--- config.mk ---
export PLATFORM = asap7
export DESIGN_NAME = mc_control
export DESIGN_NICKNAME = d
export VERILOG_FILES = /design/src/rtl/mc_control.sv
export SDC_FILE = /design/constraint.sdc
export NUM_CORES = 1
export LEC_CHECK = 0
export BUFFER_PORTS_ARGS = -buffer_cell BUFx2_ASAP7_75t_R
export CORE_ASPECT_RATIO = 1.5
export CORE_MARGIN = 0.75
export CORE_UTILIZATION = 53
export CORNER = WC
export CTS_BUF_LIST = BUFx8_ASAP7_75t_R
export CTS_CLUSTER_DIAMETER = 5
export DETAILED_ROUTE_END_ITERATION = 10
export GPL_ROUTABILITY_DRIVEN = 0
export PLACE_DENSITY = 0.88
export SLEW_MARGIN = 20
export SYNTH_ARGS = -nofsm -noshare
export SYNTH_HDL_FRONTEND = slang
export SYNTH_SLANG_ARGS = --single-unit
--- constraint.sdc ---
# times in ps, capacitances in fF
create_clock -name clk -period 950 [get_ports clk]
set_input_delay 190 -clock clk [delete_from_list [all_inputs] [get_ports clk]]
set_output_delay 190 -clock clk [all_outputs]
set_load 5 [all_outputs]
--- src/rtl/mc_control.sv ---
// mc_control: multicycle MIPS-subset control FSM.
// Sequences FETCH -> DECODE -> EXEC/BRANCH/JUMP -> MEM/WB over several clocks,
// with a req/ready memory handshake guarded by a MAX_WAIT timeout.
// Optional build macro MC_CONTROL_PERF_EN adds retired / stall_cycles counters.
module mc_control #(
   parameter int MAX_WAIT  = 15,  // cycles to wait for mem_ready, 1..255
   parameter int WAIT_W    = 8,   // wait counter width, must hold MAX_WAIT
   parameter int RESET_RUN = 0    // 1 = leave IDLE right after reset
) (
   input  logic        clk,
   input  logic        reset,
   input  logic        run,
   input  logic [31:0] instr,
   input  logic        mem_ready,
   input  logic        alu_zero,
   output logic        mem_req,
   output logic        mem_we,
   output logic        i_or_d,
   output logic        ir_write,
   output logic        pc_write,
   output logic [1:0]  pc_src,
   output logic [1:0]  alu_src_b,
   output logic [1:0]  alu_op,
   output logic [5:0]  func,
   output logic        reg_write,
   output logic [1:0]  reg_dst,
   output logic        mem_to_reg,
   output logic        lui,
   output logic        halted,
   output logic        fault,
   output logic [3:0]  state
`ifdef MC_CONTROL_PERF_EN
   ,
   output logic [31:0] retired,
   output logic [31:0] stall_cycles
`endif
);

   typedef enum logic [3:0] {
      S_IDLE   = 4'd0,
      S_FETCH  = 4'd1,
      S_DECODE = 4'd2,
      S_EXEC   = 4'd3,
      S_MEM    = 4'd4,
      S_WB     = 4'd5,
      S_BRANCH = 4'd6,
      S_JUMP   = 4'd7,
      S_HALT   = 4'd8,
      S_FAULT  = 4'd9
   } state_t;

   localparam logic [5:0] OP_RTYPE = 6'b000000;
   localparam logic [5:0] OP_J     = 6'b000010;
   localparam logic [5:0] OP_JAL   = 6'b000011;
   localparam logic [5:0] OP_BEQ   = 6'b000100;
   localparam logic [5:0] OP_BNE   = 6'b000101;
   localparam logic [5:0] OP_ADDI  = 6'b001000;
   localparam logic [5:0] OP_ORI   = 6'b001101;
   localparam logic [5:0] OP_LUI   = 6'b001111;
   localparam logic [5:0] OP_LW    = 6'b100011;
   localparam logic [5:0] OP_SW    = 6'b101011;
   localparam logic [5:0] FN_JR    = 6'b001000;
   localparam logic [5:0] FN_ADD   = 6'b100000;
   localparam logic [5:0] FN_OR    = 6'b100101;
   localparam logic [31:0] SYSCALL = 32'h0000_000C;

   localparam logic [WAIT_W-1:0] WAIT_LIMIT = WAIT_W'(MAX_WAIT);
   localparam logic [WAIT_W-1:0] WAIT_ONE   = WAIT_W'(1);

   state_t            state_q, state_d;
   logic [WAIT_W-1:0] wait_q, wait_d;

   // Instruction field decode, shared by every state that looks at the IR.
   logic [5:0] opcode;
   logic       is_rtype, is_jr, is_sys, is_beq, is_bne, is_j, is_jal;
   logic       is_lw, is_sw, is_addi, is_ori, is_lui, is_mem_op;
   logic       wait_expired;

   // Opcode/function classification of the current IR.
   always_comb begin
      opcode    = instr[31:26];
      is_sys    = (instr == SYSCALL);
      is_jr     = (opcode == OP_RTYPE) && (instr[5:0] == FN_JR);
      is_rtype  = (opcode == OP_RTYPE) && !is_jr;
      is_beq    = (opcode == OP_BEQ);
      is_bne    = (opcode == OP_BNE);
      is_j      = (opcode == OP_J);
      is_jal    = (opcode == OP_JAL);
      is_lw     = (opcode == OP_LW);
      is_sw     = (opcode == OP_SW);
      is_addi   = (opcode == OP_ADDI);
      is_ori    = (opcode == OP_ORI);
      is_lui    = (opcode == OP_LUI);
      is_mem_op = is_lw || is_sw;
      // The counter reads MAX_WAIT after MAX_WAIT stalled cycles; that cycle
      // is still allowed to complete if mem_ready finally shows up.
      wait_expired = (wait_q == WAIT_LIMIT);
   end

   // State and wait-counter registers; reset forces IDLE immediately.
   always_ff @(posedge clk or posedge reset) begin
      if (reset) begin
         state_q <= S_IDLE;
         wait_q  <= '0;
      end else begin
         state_q <= state_d;
         wait_q  <= wait_d;
      end
   end

   // Next-state and Moore outputs (plus the few mem_ready-qualified strobes).
   always_comb begin
      state_d    = state_q;
      wait_d     = '0;       // any state change clears the counter
      mem_req    = 1'b0;
      mem_we     = 1'b0;
      i_or_d     = 1'b0;
      ir_write   = 1'b0;
      pc_write   = 1'b0;
      pc_src     = 2'b00;
      alu_src_b  = 2'b00;
      alu_op     = 2'b00;
      func       = 6'b000000;
      reg_write  = 1'b0;
      reg_dst    = 2'b00;
      mem_to_reg = 1'b0;
      lui        = 1'b0;
      halted     = 1'b0;
      fault      = 1'b0;

      case (state_q)
         S_IDLE: begin
            if (run || (RESET_RUN != 0)) state_d = S_FETCH;
         end

         S_FETCH: begin
            // PC drives the address; ALU forms PC+4 alongside the read.
            mem_req   = 1'b1;
            i_or_d    = 1'b0;
            alu_src_b = 2'b01;
            alu_op    = 2'b00;
            if (mem_ready) begin
               ir_write = 1'b1;
               pc_write = 1'b1;
               pc_src   = 2'b00;
               state_d  = S_DECODE;
            end else if (wait_expired) begin
               state_d = S_FAULT;
            end else begin
               wait_d = wait_q + WAIT_ONE;
            end
         end

         S_DECODE: begin
            // Branch target is precomputed here while the opcode is sorted.
            alu_src_b = 2'b11;
            if (is_sys)                                  state_d = S_HALT;
            else if (is_jr)                              state_d = S_JUMP;
            else if (is_rtype)                           state_d = S_EXEC;
            else if (is_beq || is_bne)                   state_d = S_BRANCH;
            else if (is_j || is_jal)                     state_d = S_JUMP;
            else if (is_mem_op || is_addi || is_ori)     state_d = S_EXEC;
            else if (is_lui)                             state_d = S_WB;
            else                                         state_d = S_FAULT;
         end

         S_EXEC: begin
            if (is_rtype) begin
               alu_op    = 2'b10;
               func      = instr[5:0];
               alu_src_b = 2'b00;
            end else if (is_addi) begin
               alu_op    = 2'b10;
               func      = FN_ADD;
               alu_src_b = 2'b10;
            end else if (is_ori) begin
               alu_op    = 2'b10;
               func      = FN_OR;
               alu_src_b = 2'b10;
            end else begin
               // lw/sw: base + sign-extended offset
               alu_op    = 2'b00;
               alu_src_b = 2'b10;
            end
            state_d = is_mem_op ? S_MEM : S_WB;
         end

         S_MEM: begin
            mem_req = 1'b1;
            i_or_d  = 1'b1;
            mem_we  = is_sw;
            if (mem_ready) begin
               // lw writes the returned word straight into rt this cycle.
               if (is_lw) begin
                  reg_write  = 1'b1;
                  reg_dst    = 2'b00;
                  mem_to_reg = 1'b1;
               end
               state_d = S_FETCH;
            end else if (wait_expired) begin
               state_d = S_FAULT;
            end else begin
               wait_d = wait_q + WAIT_ONE;
            end
         end

         S_WB: begin
            reg_write = 1'b1;
            reg_dst   = is_rtype ? 2'b01 : 2'b00;
            lui       = is_lui;
            state_d   = S_FETCH;
         end

         S_BRANCH: begin
            alu_op   = 2'b01;
            pc_src   = 2'b01;
            pc_write = (is_beq && alu_zero) || (is_bne && !alu_zero);
            state_d  = S_FETCH;
         end

         S_JUMP: begin
            pc_write = 1'b1;
            pc_src   = is_jr ? 2'b11 : 2'b10;
            if (is_jal) begin
               reg_write = 1'b1;
               reg_dst   = 2'b10;
            end
            state_d = S_FETCH;
         end

         S_HALT: begin
            halted = 1'b1;
         end

         S_FAULT: begin
            fault = 1'b1;
         end

         default: begin
            // Unused encodings are treated as a machine fault.
            state_d = S_FAULT;
         end
      endcase
   end

   assign state = state_q;

`ifdef MC_CONTROL_PERF_EN
   logic [31:0] retired_q, retired_d;
   logic [31:0] stall_q, stall_d;
   logic        retire_evt, stall_evt;

   // Retire/stall event detection and counter increments (wrap naturally).
   always_comb begin
      retire_evt = (state_q == S_WB) || (state_q == S_BRANCH) ||
                   (state_q == S_JUMP) ||
                   ((state_q == S_MEM) && mem_ready) ||
                   ((state_q == S_DECODE) && (state_d == S_HALT));
      stall_evt  = ((state_q == S_FETCH) || (state_q == S_MEM)) && !mem_ready;
      retired_d  = retired_q;
      stall_d    = stall_q;
      if (retire_evt) retired_d = retired_q + 32'd1;
      if (stall_evt)  stall_d   = stall_q + 32'd1;
   end

   // Performance counter registers.
   always_ff @(posedge clk or posedge reset) begin
      if (reset) begin
         retired_q <= '0;
         stall_q   <= '0;
      end else begin
         retired_q <= retired_d;
         stall_q   <= stall_d;
      end
   end

   assign retired      = retired_q;
   assign stall_cycles = stall_q;
`endif

endmodule

Word level (Yosys, flattened, before mapping) --
Cells that the tools add are included.
Word-level totals: word-level logic and storage cells 89, register bits after elaboration 12, memories 0, latch bits 0, RAM bits 0, memory bits (read-only) 0
Operators by class: multiply operators 0, equality and inequality tests 22, $add $sub $neg 1, shift operators 0, $lt $le $gt $ge 0, multiplexer cells 45, divide/modulo/power cells 0, bitwise gates (word level) 1, reduce and logical (&&, ||, !) cells 18
Operator list (count):
- 4-bit 2-to-1 mux | 11
- 32-bit by 4-bit equality test with 1-bit output, second input constant | 1
- 4-bit case mux with 7 select lines | 1
- 6-bit by 4-bit equality test with 1-bit output, second input constant | 4
- 6-bit 2-to-1 mux | 4
- 8-bit 2-to-1 mux | 3
- 4-bit by 3-bit equality test with 1-bit output, second input constant | 4
- 1-bit 2-to-1 mux | 15
- 6-bit by 2-bit equality test with 1-bit output, second input constant | 2
- 6-bit by 3-bit equality test with 1-bit output, second input constant | 2
- 6-bit equality test, second input constant | 2
- 2-bit case mux with 2 select lines | 3
- 2-bit 2-to-1 mux | 5
- 8-bit by 1-bit adder with 8-bit output, second input constant | 1
- 4-bit by 2-bit equality test with 1-bit output, second input constant | 2
- 4-bit equality test, second input constant | 2
- 8-bit by 4-bit equality test with 1-bit output, second input constant | 1
- 6-bit logical NOT | 1
- 1-bit logical OR | 6
- 1-bit case mux with 3 select lines | 2
- 2-bit case mux with 3 select lines | 1
- 4-bit by 1-bit equality test with 1-bit output, second input constant | 1
- 1-bit logical AND | 4
- 4-bit logical NOT | 1
- other kinds (6) | 8

Longest topological paths before layout --
Gate-level depths: netlist (run 1).
word-level depth 11, depth in mapped cells 7

Worst setup path after synthesis (run 1) --
No wires, ideal clock.
kind input to output, start input port instr[5], end output port func[5], slack 263.6 ps, arrival 496.4 ps, stages on the path 6, cells stage by stage OR3x1 -> OR4x2 -> OA211x2 -> OA211x2 -> BUFx6f -> OA21x2
On the way: word-level cells in the longest chain between the ends 6
Ends and longest elaborated chain:
- start: declaration | line 13 | input logic [31:0] instr,
- 6-bit by 4-bit equality test with 1-bit output | line 83 | is_jr = (opcode == OP_RTYPE) && (instr[5:0] == FN_JR);
- 1-bit logical AND | line 83
- 1-bit logical NOT | line 84 | is_rtype = (opcode == OP_RTYPE) && !is_jr;
- 1-bit logical AND | line 84
- 6-bit 2-to-1 mux * | line 168 | if (is_rtype) begin
- 6-bit 2-to-1 mux * | line 131 | case (state_q)
- end: declaration | line 24 | output logic [5:0] func,
Mark *: on every way between the ends. The rest lies on a longest branch, timed or not.

Worst setup path in the final report (run 1) --
Same ends and word-level chain as after synthesis.

==> results of run 1 <==
[registers in the layout, indices dropped and copies added, names as in the netlist]
| signal | flops |
|---|---|
| wait_q | 8 |
| state | 4 |
[final timing paths]
path	from	to	slack (ps)	depth (start not counted)
setup / recovery	instr[5]	func[5]	229	7
setup reg to reg	state[2]	state[2]	505	5
max in group asynchronous	reset	wait_q[0]	755	2
hold / removal	wait_q[3]	wait_q[3]	105	2
min in group asynchronous	reset	wait_q[7]	166	2
hold reg to reg	wait_q[3]	wait_q[3]	105	2
[critical path: stages]
cell	delay (ps)
BUFx2	25
OR3x1	48
OR4x2	86
OA211x2	56
OA211x2	53
OA21x2	30
BUFx2	41
[layout by cell type (no fill, tap or decap), drive strengths merged]
| cell | Yosys | routed |
|---|---|---|
| AND3 | 19 | 19 |
| DFFASRHQN | 12 | 12 |
| AO221 | 2 | 2 |
| AO21 | 6 | 6 |
| INV | 17 | 17 |
| OA211 | 3 | 3 |
| OR3 | 12 | 12 |
| XNOR2 | 2 | 2 |
| OAI21 | 3 | 3 |
| AND4 | 6 | 6 |
| OA21 | 4 | 4 |
| NOR2 | 5 | 5 |
| AOI22 | 1 | 1 |
| AND5 | 1 | 1 |
| AO211 | 1 | 1 |
| AND2 | 14 | 14 |
| NOR3 | 1 | 1 |
| TIEHI | 1 | 12 |
| OA22 | 1 | 1 |
| BUF | 10 | 68 |
| OR2 | 1 | 1 |
| NAND2 | 9 | 9 |
| XOR2 | 5 | 5 |
| OR5 | 5 | 5 |
| OR4 | 8 | 8 |
| NAND3 | 1 | 1 |
[cells in the mapped netlist, drive strengths merged]
| cell | count |
|---|---|
| AOI22 | 1 |
| OR3 | 12 |
| NAND2 | 9 |
| AND4 | 6 |
| OR5 | 5 |
| OA211 | 3 |
| AO221 | 2 |
| XNOR2 | 2 |
| NAND3 | 1 |
| XOR2 | 5 |
| AND3 | 19 |
| INV | 17 |
| TIEHI | 1 |
| AND2 | 14 |
| AO21 | 6 |
| BUF | 10 |
| OA22 | 1 |
| AND5 | 1 |
| AO211 | 1 |
| OR4 | 8 |
| NOR3 | 1 |
| NOR2 | 5 |
| OA21 | 4 |
| DFFASRHQN | 12 |
| OAI21 | 3 |
| OR2 | 1 |
[cell type report]
| cell class | count | area (um^2) | share of cell area (%) |
|---|---|---|---|
| multi-input cells | 110 | 11.3 | 47.1 |
| repair buffers | 64 | 4.67 | 19.5 |
| clock buffers | 4 | 0.700 | 2.92 |
| tie cells | 12 | 0.525 | 2.19 |
| flip-flops and latches | 12 | 4.55 | 19.0 |
| well taps | 50 | 1.46 | 6.08 |
| inverters | 17 | 0.773 | 3.22 |
[layer usage]
| layer | track usage, % | vias up |
|---|---|---|
| M5 | 3.66 | 0 |
| M4 | 4.52 | 25 |
| M2 | 18.2 | 878 |
| M3 | 22.2 | 111 |
| M7 | 0 | - |
| M6 | 0 | 0 |
| M1 | - | 657 |
[power by group through the flow]
| stage | Clock [uW] | Combinational, uW | Sequential [uW] |
|---|---|---|---|
| after CTS | 14.9 | 5.10 | 6.65 |
| after floorplan | 0 | 2.57 | 6.79 |
| after global placement | 0 | 5.00 | 6.79 |
| final | 15.0 | 5.15 | 6.65 |
| after detailed placement | 0 | 5.10 | 6.79 |
| after global routing | 15.5 | 5.42 | 6.65 |
[kinds of logic (layout without fill, tap and decap cells)]
group           after synthesis  in the layout
compound gates               21             21
buf+inv                      27             85
flops                        12             12
other cells                   1             12
simple gates                 82             82
xor+xnor                      7              7
[stage by stage]
step / power, uW / area, um^2 / hold WS (ps) / util (%) / cells
CTS: 26.7 / 24.0 / 104 / 75.6 / 269
finish: 26.8 / 24.0 / 105 / 75.6 / 269
detailed placement: 11.9 / 23.3 / 103 / 73.4 / 265
global placement: 11.8 / 23.3 / 105 / 73.4 / 265
global route: 27.6 / 24.0 / 108 / 75.6 / 269
floorplan: 9.36 / 18.2 / 99.5 / - / 161
==> qor.yml, run 1 <==
status: "finished, final reports clean"
io_pins: 65
vias_per_cell: 6.21
hpwl_um: 370
post-place-ws_ps: 231
critPathCaptureType: "output port"
min_path_type: "reg -> reg"
fin_tns_setup_ps: 0
grt_pass1_vias: 1686
wirelength_um: 418
cts_hold_buf: 0
synth_cell_type_count: 33
rsz0062_at_grt: "no"
fp.coreArea_um2: 31.7
routed-wl-m3_um: 229
worstMarginPinSlew_ps: 146
first_iter_violations: 22
ant_nets: 0
initial_utilization_pct: 55.8
die_h_um: 8.57
top_layer: "M5"
nNetsFinal: 257
power.density_nw_per_um2: 1120
synth_area_um2: 17.7
hold_viol: 0
grt_pass1_wl_um: 702
fin_ws_ps: 229
combinationalPowerShare_pct: 19.2
drv_slew: 0
cts_resized: 0
fmax_mhz: 1390
cts_tree: "built"
switching_share_pct: 23.5
crit_fanout: 5
synthCells: 150
grt_max_degree: 13
relSlewSlack_pct: 54.3
start_kind: "primary input"
track_usage_pct: 10.1
crit_type: "in -> out"
die_w_um: 6.22
post-cts-setup-buffers: 0
drc: 0
synth_area_leader_cell: "DFFASRHQNx1"
yosysWarnings: 1
synth-simple-area-share_pct: 43.7
n_antenna_cell: 0
fillers: 176
yosys-top-cells-area: "DFFASRHQNx1 (26%), AND3x1 (9.4%), AND2x2 (6.9%)"
synth_seq_cells: 12
layout_min_cycle_time_ps: 721
cts_root_buf: "BUFx8"
maxCapViolations: 0
cts_sinks: 12
netlist.area_leader.share_pct: 25.7
clkTransAtPathRegs_ps: 18
port_buffers: 64
fp-row-count: 25
syn2layout_area_growth_pct: 35.5
dr.pass1.iters: 2
htreeDepth: 1
p_clk_share_pct: 55.9
avgRoutedWirePerCell_um: 1.55
setup_viol: 0
clk_latency_ps: 60
synthAdderAreaFrac_pct: 0
clock_skew_ps: 1.74
p_int_uw: 20.2
wl_m4_um: 38
drt-m2-wl_um: 127
finalCritPeriodShare_pct: 75.9
drive_above_1_share_pct: 47.0
overflow: 0
avgSynthCellArea_um2: 0.118
vias: 1671
netSwitchingPower_uw: 6.28
ir_drop_mv: 1.08
worstPathArrival_ps: 531
die_area_um2: 53.3
synth_compound_area_share_pct: 13.8
clock_path_buffers: 2
worstPathRequired_ps: 760
synthXorXnorAreaFrac_pct: 6.35
power.leakage_uw: 0.315
power_frac_seq_pct: 24.8
ys_seq_area_share_pct: 25.7
cts_buffers: 3
synth_comb_area_leader: "simple AND/OR/NAND/NOR gates"
No activity file was read; power rests on OpenSTA's default activity.
==> run 2: changes to the inputs <==
--- a/config.mk
+++ b/config.mk
@@ -8,13 +8,13 @@
 export BUFFER_PORTS_ARGS = -buffer_cell BUFx2_ASAP7_75t_R
 export CORE_ASPECT_RATIO = 1.5
 export CORE_MARGIN = 0.75
-export CORE_UTILIZATION = 53
+export CORE_UTILIZATION = 49
 export CORNER = WC
 export CTS_BUF_LIST = BUFx8_ASAP7_75t_R
 export CTS_CLUSTER_DIAMETER = 5
 export DETAILED_ROUTE_END_ITERATION = 10
 export GPL_ROUTABILITY_DRIVEN = 0
-export PLACE_DENSITY = 0.88
+export PLACE_DENSITY = 0.83
 export SLEW_MARGIN = 20
 export SYNTH_ARGS = -nofsm -noshare
 export SYNTH_HDL_FRONTEND = slang
==> constraint.sdc (replaced) <==
# times in ps, capacitances in fF
create_clock -name clk -period 665 [get_ports clk]
set_input_delay 133 -clock clk [delete_from_list [all_inputs] [get_ports clk]]
set_output_delay 133 -clock clk [all_outputs]
set_load 5 [all_outputs]
==> qor.yml, run 2 (same netlist as run 1, synthesis figures left out) <==
cts_hold_buf: 0
setup_viol: 0
overflow: 0
drive_above_1_share_pct: 46.8
hpwl_um: 337
die_area_um2: 56.7
grt_max_degree: 13
switching_share_pct: 25.5
clock_path_buffers: 2
worstMarginPinSlew_ps: 152
drv_slew: 0
clk_latency_ps: 60
combinationalPowerShare_pct: 21.1
dr.pass1.iters: 4
first_iter_violations: 28
initial_utilization_pct: 49.9
timing.hold.ws_ps: 105
worstPathArrival_ps: 473
finalCritPeriodShare_pct: 91.1
vias_per_cell: 6.19
power_frac_seq_pct: 28.0
nNetsFinal: 257
rsz0062_at_grt: "no"
fin_tns_setup_ps: 0
p_clk_share_pct: 50.8
vias: 1684
fp-row-count: 27
critPathCaptureType: "output port"
syn2layout_area_growth_pct: 35.2
cts_buffers: 3
grt_pass1_vias: 1728
port_buffers: 64
post-cts-setup-buffers: 0
cts_sinks: 12
status: "finished, final reports clean"
largest_reg_flops: 8
p_int_uw: 24.9
layout_min_cycle_time_ps: 606
clock_skew_ps: 1.53
io_pins: 65
track_usage_pct: 9.21
fp.coreArea_um2: 35.4
top_register: "wait_q"
wirelength_um: 412
cts_root_buf: "BUFx8"
die_w_um: 6.41
avgRoutedWirePerCell_um: 1.51
power.leakage_uw: 0.312
cts_tree: "built"
maxCapViolations: 0
grt_pass1_wl_um: 676
cts_resized: 0
most-common-layout-cells: "BUFx2 (64), AND3x1 (19), INVx1 (15)"
hold_viol: 0
start_kind: "primary input"
layout_commonest_cell: "BUFx2"
crit_fanout: 5
netSwitchingPower_uw: 8.65
n_antenna_cell: 0
die_h_um: 8.86
relSlewSlack_pct: 52.6
ir_drop_mv: 0.993
power.density_nw_per_um2: 1420
worstPathRequired_ps: 532
fillers: 232
crit_type: "in -> out"
fmax_mhz: 1650
htreeDepth: 1
ant_nets: 0
min_path_type: "reg -> reg"
clkTransAtPathRegs_ps: 17
drc: 0
-- run 2: path summary, 6_finish.rpt --
check	from	end	slack, ps	cells past startpoint
worst max-delay path	instr[5]	func[5]	59	7
worst min-delay path	wait_q[3]	wait_q[3]	105	2
worst max register to register	state[2]	state[2]	214	5
worst min register to register	wait_q[3]	wait_q[3]	105	2
max in group asynchronous	reset	wait_q[5]	524	2
min in group asynchronous	reset	wait_q[1]	111	2
-- run 2: power by group through the flow --
stage	sequential, uW	combinational (uW)	clock (uW)
finish	9.50	7.16	17.2
global route	9.49	7.59	18.1
CTS	9.50	7.11	17.4
detailed placement	9.69	7.10	0
global placement	9.69	7.04	0
floorplan	9.69	3.57	0
-- run 2: final cells by class --
class	count	area, um^2	area share [%]
Timing Repair Buffer	64	4.67	19.5
Tie cell	12	0.525	2.20
Tap cell	54	1.57	6.59
Multi-Input combinational cell	110	11.3	47.3
Inverter	17	0.773	3.23
Clock buffer	3	0.525	2.20
Sequential cell	12	4.55	19.0
-- run 2: stage by stage --
stage | power [uW] | instance area, um^2 | utilization [%] | setup WS, ps | cells
3_5_place_dp | 16.8 | 23.4 | 66.0 | 59.8 | 269
3_3_place_gp | 16.7 | 23.4 | 66.0 | 61.5 | 269
5_1_grt | 35.2 | 23.9 | 67.5 | 53.3 | 272
6_report | 33.9 | 23.9 | 67.5 | 59.2 | 272
2_1_floorplan | 13.3 | 18.2 | - | 92.6 | 161
4_1_cts | 34.1 | 23.9 | 67.5 | 59.9 | 272
-- run 2: critical path: stages --
cell and delay (ps):
BUFx2 26, OR3x1 49, OR4x2 86, OA211x2 55
OA211x2 53, OA21x2 29, BUFx2 41
-- run 2: routing by layer --
layer,vias to the layer above,part of all wire [%],wire [um],GRT usage (%)
M1,656,-,-,-
M2,844,30,123,16.0
M3,124,51,211,20.1
M4,60,7.5,31,2.59
M5,0,11,45,5.89
M6,0,0,0,0
M7,-,0,0,0
==> run 3: changes to the inputs <==
--- a/config.mk
+++ b/config.mk
@@ -15,6 +15,8 @@
 export DETAILED_ROUTE_END_ITERATION = 10
 export GPL_ROUTABILITY_DRIVEN = 0
 export PLACE_DENSITY = 0.83
+export RECOVER_POWER = 50
+export SKIP_LAST_GASP = 1
 export SLEW_MARGIN = 20
 export SYNTH_ARGS = -nofsm -noshare
 export SYNTH_HDL_FRONTEND = slang
==> qor.yml, run 3 (same netlist as run 1, synthesis figures left out) <==
most-common-layout-cells: "BUFx2 (64), AND3x1 (19), INVx1 (16)"
drc: 0
clkTransAtPathRegs_ps: 17
syn2layout_area_growth_pct: 35.1
min_path_type: "reg -> reg"
finalCritPeriodShare_pct: 92.3
crit_type: "reg -> out"
final_area_um2: 23.9
hold_viol: 0
drive_above_1_share_pct: 46.3
rsz0062_at_grt: "no"
initial_utilization_pct: 49.9
dr.pass1.iters: 4
clock_skew_ps: 1.53
hpwl_um: 337
post-cts-setup-buffers: 0
power.density_nw_per_um2: 1420
ir_drop_mv: 0.993
wl_m4_um: 31
p_clk_share_pct: 50.8
fp-row-count: 27
setup.reg_to_reg.worst_slack_ps: 214
power.leakage_uw: 0.311
cts_resized: 0
startpoint: "state[3]"
cts_tree: "built"
setup_viol: 0
vias_per_cell: 6.19
ant_nets: 0
drv_slew: 0
cts_hold_buf: 0
drt-m2-wl_um: 123
worstPathArrival_ps: 480
switching_share_pct: 25.5
final_util_pct: 67.4
power_uw: 33.9
htreeDepth: 1
grt_pass1_wl_um: 676
io_pins: 65
fillers: 233
start_kind: "flip-flop"
layout_commonest_cell: "BUFx2"
cts_buffers: 3
overflow: 0
nNetsFinal: 257
power_frac_seq_pct: 28.0
fmax_mhz: 1630
routed-wl-m3_um: 211
r2r_start: "state[2]"
cts_sinks: 12
port_buffers: 64
layout_min_cycle_time_ps: 613
critPathCaptureType: "output port"
crit_fanout: 10
worstPathRequired_ps: 532
n_antenna_cell: 0
worstMarginPinSlew_ps: 152
vias: 1684
track_usage_pct: 9.21
netSwitchingPower_uw: 8.65
grt_max_degree: 13
dpl-instance-area_um2: 23.4
cts_root_buf: "BUFx8"
wirelength_um: 412
clock_path_buffers: 2
fp.coreArea_um2: 35.4
worstHoldStart: "wait_q[3]"
maxCapViolations: 0
die_area_um2: 56.7
combinationalPowerShare_pct: 21.1
status: "finished, final reports clean"
die_w_um: 6.41
grt_pass1_vias: 1728
avgRoutedWirePerCell_um: 1.51
clk_latency_ps: 60
largest_reg_flops: 8
die_h_um: 8.86
top_register: "wait_q"
p_int_uw: 24.9
relSlewSlack_pct: 52.6
first_iter_violations: 28
fin_tns_setup_ps: 0
-- run 3: area by class of cell --
cell class / count / area [um^2] / area share, %
clock buffer: 3 / 0.525 / 2.20
inverter: 17 / 0.758 / 3.17
multi-input combinational: 110 / 11.3 / 47.3
sequential: 12 / 4.55 / 19.0
tap: 54 / 1.57 / 6.59
tie: 12 / 0.525 / 2.20
timing repair buffer: 64 / 4.67 / 19.5
-- run 3: path summary, 6_finish.rpt --
path / depth (start not counted) / to
hold reg to reg: 2 / wait_q[3]
setup reg to reg: 5 / state[2]
setup / recovery: 6 / reg_write
min in group asynchronous: 2 / wait_q[1]
max in group asynchronous: 2 / wait_q[5]
hold / removal: 2 / wait_q[3]
-- run 3: through the flow --
step / hold slack (ps) / std cells / setup WS [ps]
floorplan: 99.5 / 161 / 92.6
detailed placement: 104 / 269 / 59.8
finish: 105 / 272 / 51.5
global placement: 103 / 269 / 61.5
global route: 112 / 272 / 39.9
CTS: 106 / 272 / 59.9
-- run 3: critical path, cell delays in order, from the launching register on --
cell and delay (ps):
DFFASRHQNx1 136, INVx1 55, OR3x1 68, INVx1 30, AND4x2 57, OA21x2 33, BUFx2 41
-- run 3: power by group through the flow --
stage	Clock (uW)	Sequential, uW	Combinational (uW)
finish	17.2	9.50	7.16
global route	18.1	9.49	7.59
CTS	17.4	9.50	7.11
detailed placement	0	9.69	7.10
global placement	0	9.69	7.04
floorplan	0	9.69	3.57
-- run 3: routing by layer --
metal  GRT usage (%)  up-vias  share of wire (%)
M1                 -      656                  -
M2              16.0      844                 30
M3              20.1      124                 51
M4              2.59       60                7.5
M5              5.89        0                 11
M6                 0        0                  0
M7                 0        -                  0
